File: src/rtl/cpu_pkg.sv
// Shared encodings for the Simple RISC Machine controller: states, opcodes,
// ALU operations, register/write-back selects and the control word.
package cpu_pkg;

  typedef enum logic [2:0] {
    ST_WAIT   = 3'd0,
    ST_DECODE = 3'd1,
    ST_GET_A  = 3'd2,
    ST_GET_B  = 3'd3,
    ST_EXEC   = 3'd4,
    ST_WR_REG = 3'd5,
    ST_WR_IMM = 3'd6
  } state_t;

  localparam logic [2:0] OPC_MOV = 3'b110;
  localparam logic [2:0] OPC_ALU = 3'b101;

  localparam logic [1:0] OP_MOV_REG = 2'b00;
  localparam logic [1:0] OP_MOV_IMM = 2'b10;
  localparam logic [1:0] OP_ADD     = 2'b00;
  localparam logic [1:0] OP_CMP     = 2'b01;
  localparam logic [1:0] OP_AND     = 2'b10;
  localparam logic [1:0] OP_MVN     = 2'b11;

  localparam logic [1:0] ALU_ADD  = 2'b00;
  localparam logic [1:0] ALU_SUB  = 2'b01;
  localparam logic [1:0] ALU_AND  = 2'b10;
  localparam logic [1:0] ALU_NOTB = 2'b11;

  localparam logic [2:0] SEL_NONE = 3'b000;
  localparam logic [2:0] SEL_RM   = 3'b001;
  localparam logic [2:0] SEL_RD   = 3'b010;
  localparam logic [2:0] SEL_RN   = 3'b100;

  localparam logic [1:0] VSEL_C   = 2'b00;
  localparam logic [1:0] VSEL_IMM = 2'b10;

  typedef struct packed {
    logic       w;
    logic [2:0] nsel;
    logic [1:0] vsel;
    logic       loada;
    logic       loadb;
    logic       loadc;
    logic       loads;
    logic       asel;
    logic       bsel;
    logic       write;
    logic [1:0] alu_op;
  } ctrl_t;

  localparam ctrl_t CTRL_IDLE = '0;

  // Where DECODE goes for each instruction; unknown encodings fall back to WAIT.
  function automatic state_t decode_target(input logic [2:0] opcode,
                                           input logic [1:0] op);
    state_t target;
    target = ST_WAIT;
    if (opcode == OPC_MOV) begin
      if (op == OP_MOV_IMM)      target = ST_WR_IMM;
      else if (op == OP_MOV_REG) target = ST_GET_B;
    end else if (opcode == OPC_ALU) begin
      if (op == OP_MVN) target = ST_GET_B;
      else              target = ST_GET_A;
    end
    return target;
  endfunction

  function automatic logic is_cmp(input logic [2:0] opcode,
                                  input logic [1:0] op);
    return (opcode == OPC_ALU) && (op == OP_CMP);
  endfunction

endpackage

File: src/rtl/cpu_ctrl_next.sv
// Combinational next-state logic for the cpu_ctrl sequencer.
module cpu_ctrl_next
  import cpu_pkg::*;
(
  input  state_t     state,
  input  logic       s,
  input  logic [2:0] opcode,
  input  logic [1:0] op,
  output state_t     next_state
);

  always_comb begin
    next_state = ST_WAIT;
    case (state)
      ST_WAIT:   next_state = s ? ST_DECODE : ST_WAIT;
      ST_DECODE: next_state = decode_target(opcode, op);
      ST_GET_A:  next_state = ST_GET_B;
      ST_GET_B:  next_state = ST_EXEC;
      // CMP only updates status, so it has nothing to write back
      ST_EXEC:   next_state = is_cmp(opcode, op) ? ST_WAIT : ST_WR_REG;
      ST_WR_REG: next_state = ST_WAIT;
      ST_WR_IMM: next_state = ST_WAIT;
      default:   next_state = ST_WAIT;
    endcase
  end

endmodule

File: src/rtl/cpu_ctrl.sv
// Multi-cycle control FSM for the Simple RISC Machine datapath: state
// register plus Moore output decode (opcode/op only matter in EXEC).
module cpu_ctrl
  import cpu_pkg::*;
(
  input  logic       clk,
  input  logic       reset,
  input  logic       s,
  input  logic [2:0] opcode,
  input  logic [1:0] op,
  output logic       w,
  output logic [2:0] nsel,
  output logic [1:0] vsel,
  output logic       loada,
  output logic       loadb,
  output logic       loadc,
  output logic       loads,
  output logic       asel,
  output logic       bsel,
  output logic       write,
  output logic [1:0] ALUop
);

  state_t state;
  state_t next_state;
  ctrl_t  ctrl;

  cpu_ctrl_next u_next (
    .state      (state),
    .s          (s),
    .opcode     (opcode),
    .op         (op),
    .next_state (next_state)
  );

  always_ff @(posedge clk) begin
    if (reset) state <= ST_WAIT;
    else       state <= next_state;
  end

  always_comb begin
    ctrl = CTRL_IDLE;
    case (state)
      ST_WAIT: ctrl.w = 1'b1;
      ST_GET_A: begin
        ctrl.nsel  = SEL_RN;
        ctrl.loada = 1'b1;
      end
      ST_GET_B: begin
        ctrl.nsel  = SEL_RM;
        ctrl.loadb = 1'b1;
      end
      ST_EXEC: begin
        // MOV Rd,Rm is computed as 0 + Rm with the A input forced to zero
        if (opcode == OPC_MOV) begin
          ctrl.asel   = 1'b1;
          ctrl.alu_op = ALU_ADD;
          ctrl.loadc  = 1'b1;
        end else if (is_cmp(opcode, op)) begin
          ctrl.alu_op = ALU_SUB;
          ctrl.loads  = 1'b1;
        end else begin
          ctrl.loadc = 1'b1;
          case (op)
            OP_ADD:  ctrl.alu_op = ALU_ADD;
            OP_AND:  ctrl.alu_op = ALU_AND;
            OP_MVN:  ctrl.alu_op = ALU_NOTB;
            default: ctrl.alu_op = ALU_SUB;
          endcase
        end
      end
      ST_WR_REG: begin
        ctrl.nsel  = SEL_RD;
        ctrl.vsel  = VSEL_C;
        ctrl.write = 1'b1;
      end
      ST_WR_IMM: begin
        ctrl.nsel  = SEL_RN;
        ctrl.vsel  = VSEL_IMM;
        ctrl.write = 1'b1;
      end
      default: ctrl = CTRL_IDLE;
    endcase
  end

  assign w     = ctrl.w;
  assign nsel  = ctrl.nsel;
  assign vsel  = ctrl.vsel;
  assign loada = ctrl.loada;
  assign loadb = ctrl.loadb;
  assign loadc = ctrl.loadc;
  assign loads = ctrl.loads;
  assign asel  = ctrl.asel;
  assign bsel  = ctrl.bsel;
  assign write = ctrl.write;
  assign ALUop = ctrl.alu_op;

  // Enable groups are mutually exclusive by construction
  always_ff @(posedge clk) begin
    if (!reset) begin
      assert (!(write && loadc));
      assert ($onehot0(nsel));
    end
  end

endmodule
File: config.mk
export PLATFORM = asap7
export DESIGN_NAME = cpu_ctrl
export DESIGN_NICKNAME = d
export VERILOG_FILES = /design/src/rtl/cpu_pkg.sv /design/src/rtl/cpu_ctrl_next.sv /design/src/rtl/cpu_ctrl.sv
export SDC_FILE = /design/constraint.sdc
export NUM_CORES = 1
export LEC_CHECK = 0
export ABC_AREA = 1
export BUFFER_PORTS_ARGS = -buffer_cell BUFx2_ASAP7_75t_R
export CORE_UTILIZATION = 35
export CORNER = TC
export CTS_BUF_LIST = BUFx16f_ASAP7_75t_R
export DETAILED_ROUTE_END_ITERATION = 10
export PLACE_DENSITY = 0.7
export SLEW_MARGIN = 20
export SYNTH_ARGS = -nofsm -noshare
export SYNTH_HDL_FRONTEND = slang
export SYNTH_SLANG_ARGS = --single-unit
File: constraint.sdc
# times in ps, capacitances in fF
create_clock -name clk -period 175 [get_ports clk]
set_input_delay 8.75 -clock clk [delete_from_list [all_inputs] [get_ports clk]]
set_output_delay 8.75 -clock clk [all_outputs]
set_load 3 [all_outputs]
==> results of run 1 <==
## metrics by stage
stage,area [um2],hold WS [ps],TNS (ps),utilization (%),setup slack [ps]
floorplan,6.240,20.28,0,-,2.569
global placement,8.763,39.67,-8.571,52.03,-4.093
detailed placement,8.763,39.91,-11.88,52.03,-5.137
CTS,11.21,8.738,-284.6,66.58,-28.86
global route,11.53,12.04,-387.5,68.48,-36.34
finish,11.53,9.247,-305.0,68.48,-30.28
## Yosys cell counts, drive strengths merged
cell type / n / share of area [%]
AND2: 1 / 1.4
AND3: 8 / 15
AND4: 1 / 1.9
AO21: 1 / 1.4
AOI21: 6 / 11
AOI211: 1 / 2.8
BUF: 4 / 5.0
DFFHQN: 3 / 14
INV: 6 / 6.1
NAND2: 7 / 14
NAND3: 2 / 5.2
NOR2: 7 / 13
NOR3: 2 / 5.2
OAI21: 1 / 1.9
OR2: 1 / 1.4
TIELO: 1 / 0.71
## power breakdown
group | switching, mW | leakage (nW) | internal (mW)
clock network | 0.0220 | 1.56 | 0.119
logic | 0.0184 | 12.3 | 0.0171
registers | 0.00138 | 0.772 | 0.0219
## layer usage
layer	GRT usage [%]	vias up	part of all wire, %
M7	0	-	0
M6	0	0	0
M5	3.601	0	6.0
M4	3.396	12	13
M3	10.88	38	52
M2	7.248	269	28
M1	-	236	-
## cells in the final DEF, fill, tap and decap left out
| cell | netlist | final |
|---|---|---|
| OR2x2 | 1 | 1 |
| NAND3x1 | 2 | 2 |
| BUFx2 | 3 | 7 |
| BUFx3 | 1 | 14 |
| BUFx16f | 0 | 3 |
| OAI21x1 | 1 | 1 |
| AND2x2 | 1 | 1 |
| INVx3 | 1 | 1 |
| AND4x2 | 1 | 1 |
| NOR3x1 | 2 | 2 |
| INVx1 | 3 | 4 |
| AO21x1 | 1 | 1 |
| NOR2x2 | 3 | 4 |
| INVx5 | 0 | 1 |
| DFFHQNx1 | 3 | 1 |
| NAND2x1 | 3 | 3 |
| NAND2x2 | 4 | 4 |
| BUFx6f | 0 | 13 |
| AND3x4 | 2 | 2 |
| AOI21x1 | 6 | 6 |
| AOI211x1 | 1 | 1 |
| DFFHQNx2 | 0 | 2 |
| AND3x1 | 6 | 6 |
| INVx4 | 2 | 1 |
| NOR2x1 | 4 | 3 |
| TIELOx1 | 1 | 2 |
## how the worst min path moves through the flow
stage          startpoint  slack (ps)             endpoint  depth (start not counted)
5_1_grt             reset          12  state[2]$_SDFF_PP0_                          3
2_1_floorplan       op[1]          20  state[2]$_SDFF_PP0_                          2
6_report            reset           9  state[2]$_SDFF_PP0_                          3
4_1_cts             reset           9  state[2]$_SDFF_PP0_                          3
3_3_place_gp        reset          40  state[1]$_SDFF_PP0_                          3
3_5_place_dp        reset          40  state[1]$_SDFF_PP0_                          3
## final cells by class
cell class                 count  area [um2]
fill                          94       5.307
clock buffer                   3      0.9623
multi-input combinational     38       4.636
sequential                     3      0.9040
timing repair buffer          34       3.630
tap                           30      0.8748
inverter                       6      0.3937
tie                            2     0.08748
clock inverter                 1     0.04374
## worst max-delay path: cells and delay by family, from the launching register on
family	cells	cell delay (ps)
buf+inv	2	43
flops	1	66
simple gates	2	53
## logic make-up (layout without fill, tap and decap cells)
logic type | after synthesis | after routing | synth area share (%)
AOI/OAI and AO/OA | 9 | 9 | 17.45
buffers and inverters | 10 | 44 | 11.08
DFF | 3 | 3 | 14.15
other | 1 | 2 | 0.7075
and+or+nand+nor | 29 | 29 | 56.60
## timing repair
action                                  CTS  global route
setup buffers                             8             1
pin swaps                                 8             0
gates resized for setup                  24             4
cloned                                    0             0
endpoints found under the setup margin   16            16
==> results.json, run 1 <==
{
  "cts_tree": "built",
  "ioPinCount": 23,
  "reg2reg_slack_ps": -12,
  "clock_latency_ps": 34,
  "area_growth_pct": 86.55,
  "crit_fanout": 3,
  "grt_overflow": 0,
  "cts_hold_buffers": 0,
  "cts_sinks": 3,
  "synthesis.area_um2": 6.182,
  "clockBufferDepth": 2,
  "setup_viol": 16,
  "yosys_warnings": 1,
  "wl_m3_um": 70,
  "rows": 15,
  "routedWlPerCell_um": 1.145,
  "synth_cell_type_count": 22,
  "firstDrtPassIters": 2,
  "die_x_um": 6.202,
  "drc": 0,
  "cap_violations": 0,
  "coreArea_um2": 16.84,
  "clock.fmax_ghz": 4.871,
  "regMostFlops": "state",
  "portBuffers": 20,
  "largest_register_ffs": 3,
  "hold_path.class": "in2reg",
  "ys_seq_area_share_pct": 14.15,
  "die_area_um2": 38.46,
  "htreeDepth": 1,
  "grt_setup_unrepaired": "yes",
  "drive_gt1_share_pct": 63.22,
  "crit_path_start_kind": "flop",
  "violations": "setup timing",
  "wl_m4_um": 18,
  "p_per_area_nw_per_um2": 17300,
  "cp_cell_sequence": "NAND2x2 > BUFx6f > AND3x1 > BUFx3",
  "fin_nets": 96,
  "ant_nets": 0,
  "dp.cells": 104,
  "r2r_end": "state[0]$_SDFF_PP0_",
  "cpPeakStageDelay_ps": 66,
  "diodes": 0,
  "fin_crit_sh_pct": 117.3,
  "worst_r2r_path_depth": 6,
  "tightest_slew_ps": 52.57,
  "start_util_pct": 36.71,
  "cp_slowest_cell": "DFFHQNx1",
  "detailedPlacementHpwl_um": 98.40,
  "crit_required_ps": 166,
  "postRouteWirelength_um": 134,
  "finalHoldViolCount": 0,
  "num_vias": 555,
  "largest_registers": "state (3)",
  "ctsRootBufferMaster": "BUFx16f",
  "total_power_mw": 0.1996,
  "crit_type": "reg2out",
  "r2r_start": "state[1]$_SDFF_PP0_",
  "viasPerCell": 4.744,
  "grt_first_pass_wirelength_um": 229,
  "peakVddDrop_mv": 7.714,
  "grt_pass1_vias": 593,
  "ys_ff_latch": 3,
  "status": "finished, violations left",
  "slew_headroom_pct": 83.57,
  "wl_m2_um": 37,
  "place.gp.congestion": 0.5035,
  "layout.cells.non_filler": 117,
  "period_minus_slack_ps": 205.3,
  "die-height_um": 6.202,
  "end_kind": "output port",
  "slew_viol_final": 0,
  "syn_inst": 52,
  "crit_end": "write",
  "grt_max_degree": 8,
  "power.leakage_nw": 14.67,
  "crit_arrival_ps": 197,
  "fin_ws_ps": -30.28,
  "critPathLaunch": "state[0]$_SDFF_PP0_",
  "clock_skew_ps": 0.9476,
  "grt_usage_pct": 5.102,
  "clk_pin_slew_ps": 7,
  "cts_buffers": 3,
  "drt_iter0_markers": 3,
  "avgSynthCellArea_um2": 0.1189
}
Note: power is estimated with default switching activity, not from simulation.
==> inputs of run 2 (changes only) <==
--- a/config.mk
+++ b/config.mk
@@ -7,11 +7,12 @@
 export LEC_CHECK = 0
 export ABC_AREA = 1
 export BUFFER_PORTS_ARGS = -buffer_cell BUFx2_ASAP7_75t_R
-export CORE_UTILIZATION = 35
+export CORE_AREA = 1 1 5.1 5.3
 export CORNER = TC
 export CTS_BUF_LIST = BUFx16f_ASAP7_75t_R
 export DETAILED_ROUTE_END_ITERATION = 10
-export PLACE_DENSITY = 0.7
+export DIE_AREA = 0 0 6.1 6.3
+export PLACE_DENSITY = 0.74
 export SLEW_MARGIN = 20
 export SYNTH_ARGS = -nofsm -noshare
 export SYNTH_HDL_FRONTEND = slang
==> results.json, run 2 (synthesis gave the netlist of run 1 again) <==
{
  "cts_sinks": 3,
  "cts_buffers": 3,
  "p_sw_share_pct": 21.11,
  "largest_registers": "state (3)",
  "num_vias": 539,
  "grt_setup_unrepaired": "yes",
  "coreArea_um2": 16.40,
  "clock.fmax_ghz": 4.888,
  "crit_fanout": 6,
  "grt-busiest-layer": "M3",
  "routedWlPerCell_um": 1.128,
  "die_x_um": 6.100,
  "tightest_slew_ps": 52.05,
  "start_util_pct": 37.69,
  "end_kind": "output port",
  "switching_power_mw": 0.04193,
  "cts_tree": "built",
  "crit_type": "reg2out",
  "p_per_area_nw_per_um2": 17310,
  "diodes": 0,
  "portBuffers": 20,
  "final_common_cell": "BUFx3",
  "crit_required_ps": 166,
  "viasPerCell": 4.607,
  "final_cell_mix": "BUFx3, BUFx6f, BUFx2",
  "grt_overflow": 0,
  "htreeDepth": 1,
  "m4_usage_pct": 3.326,
  "slew_headroom_pct": 83.73,
  "peakVddDrop_mv": 6.618,
  "place.gp.congestion": 0.5079,
  "clock_latency_ps": 34,
  "fin_crit_sh_pct": 116.9,
  "detailedPlacementHpwl_um": 101.4,
  "setup_viol": 16,
  "violations": "setup timing",
  "area_growth_pct": 85.61,
  "fin_nets": 96,
  "grt_max_degree": 8,
  "cap_violations": 0,
  "m3_usage_pct": 9.357,
  "clk_pin_slew_ps": 7,
  "period_minus_slack_ps": 204.6,
  "drive_gt1_share_pct": 63.22,
  "status": "finished, violations left",
  "place_ws_ps": -5.311,
  "clock_skew_ps": 1.066,
  "p_seq_share_pct": 11.7,
  "fin_ws_ps": -29.58,
  "grt_first_pass_wirelength_um": 232,
  "total_power_mw": 0.1986,
  "ant_nets": 0,
  "grt_pass1_vias": 568,
  "finalHoldViolCount": 0,
  "hold_path.class": "in2reg",
  "crit_arrival_ps": 196,
  "combPwrFrac_pct": 17.2,
  "ioPinCount": 23,
  "crit_path_start_kind": "flop",
  "ctsRootBufferMaster": "BUFx16f",
  "rows": 15,
  "largest_register_ffs": 3,
  "clockBufferDepth": 2,
  "postRouteWirelength_um": 132,
  "die-height_um": 6.300,
  "firstDrtPassIters": 2,
  "internal-power_mw": 0.1567,
  "globalRoutem2Util_pct": 7.959,
  "drt_iter0_markers": 3,
  "drc": 0,
  "power.leakage_nw": 14.61,
  "nFillCells": 110,
  "p_clk_share_pct": 71.1,
  "die_area_um2": 38.43,
  "cts_hold_buffers": 0,
  "grt_usage_pct": 4.940,
  "slew_viol_final": 0,
  "regMostFlops": "state"
}
## run 2: changes by cell type in the layout (fill, tap and decap cells not counted)
cell / before / now
BUFx6f: 13 / 12
BUFx3: 14 / 15
## run 2: area by class of cell
cell class	count	area (um2)	area share, %
timing repair buffer	34	3.572	31.13
inverter	6	0.3937	3.431
sequential	3	0.9040	7.878
clock inverter	1	0.04374	0.3812
tie	2	0.08748	0.7624
tap	30	0.8748	7.624
clock buffer	3	0.9623	8.386
multi-input combinational	38	4.636	40.41
## run 2: layer usage
metal	share of wire [%]	routed length (um)
M7	0	0
M6	0	0
M5	6.8	9
M4	12	16
M3	51	67
M2	29	38
## run 2: final timing paths
| kind | endpoint | slack, ps | cells after the start | startpoint |
|---|---|---|---|---|
| setup / recovery | asel | -30 | 4 | state[0]$_SDFF_PP0_ |
| hold / removal | state[1]$_SDFF_PP0_ | 9 | 3 | reset |
| setup reg to reg | state[0]$_SDFF_PP0_ | -13 | 6 | state[1]$_SDFF_PP0_ |
| hold reg to reg | state[0]$_SDFF_PP0_ | 109 | 4 | state[2]$_SDFF_PP0_ |
## run 2: stage by stage
step           hold WS [ps]  setup TNS, ps  area (um2)  util, %  cells
6_report              9.067         -289.4       11.47    69.96    117
5_1_grt               11.03         -371.6       11.47    69.96    117
4_1_cts               8.648         -282.0       11.21    68.36    116
3_5_place_dp          39.37         -12.11       8.763    53.42    104
3_3_place_gp          39.59         -8.828       8.763    53.42    104
2_1_floorplan         20.28              0       6.240        -     53
## run 2: timing repair
item / 4_1_cts / 5_1_grt
endpoints found under the setup margin: 16 / 16
setup buffers: 8 / 1
resized for setup: 24 / 3
pin swaps: 7 / 3
## run 2: worst max-delay path, stage by stage (launching register included)
cell	delay, ps
DFFHQNx1	68
NAND2x2	19
NOR2x2	18
AND4x2	38
BUFx6f	19
## run 2: power groups by stage
| stage | registers [mW] | logic [mW] | clock network [mW] |
|---|---|---|---|
| CTS | 0.0232 | 0.0329 | 0.142 |
| detailed placement | 0.0235 | 0.0277 | 0 |
| global placement | 0.0235 | 0.0275 | 0 |
| global route | 0.0233 | 0.0356 | 0.145 |
| floorplan | 0.0240 | 0.0182 | 0 |
| finish | 0.0232 | 0.0341 | 0.141 |
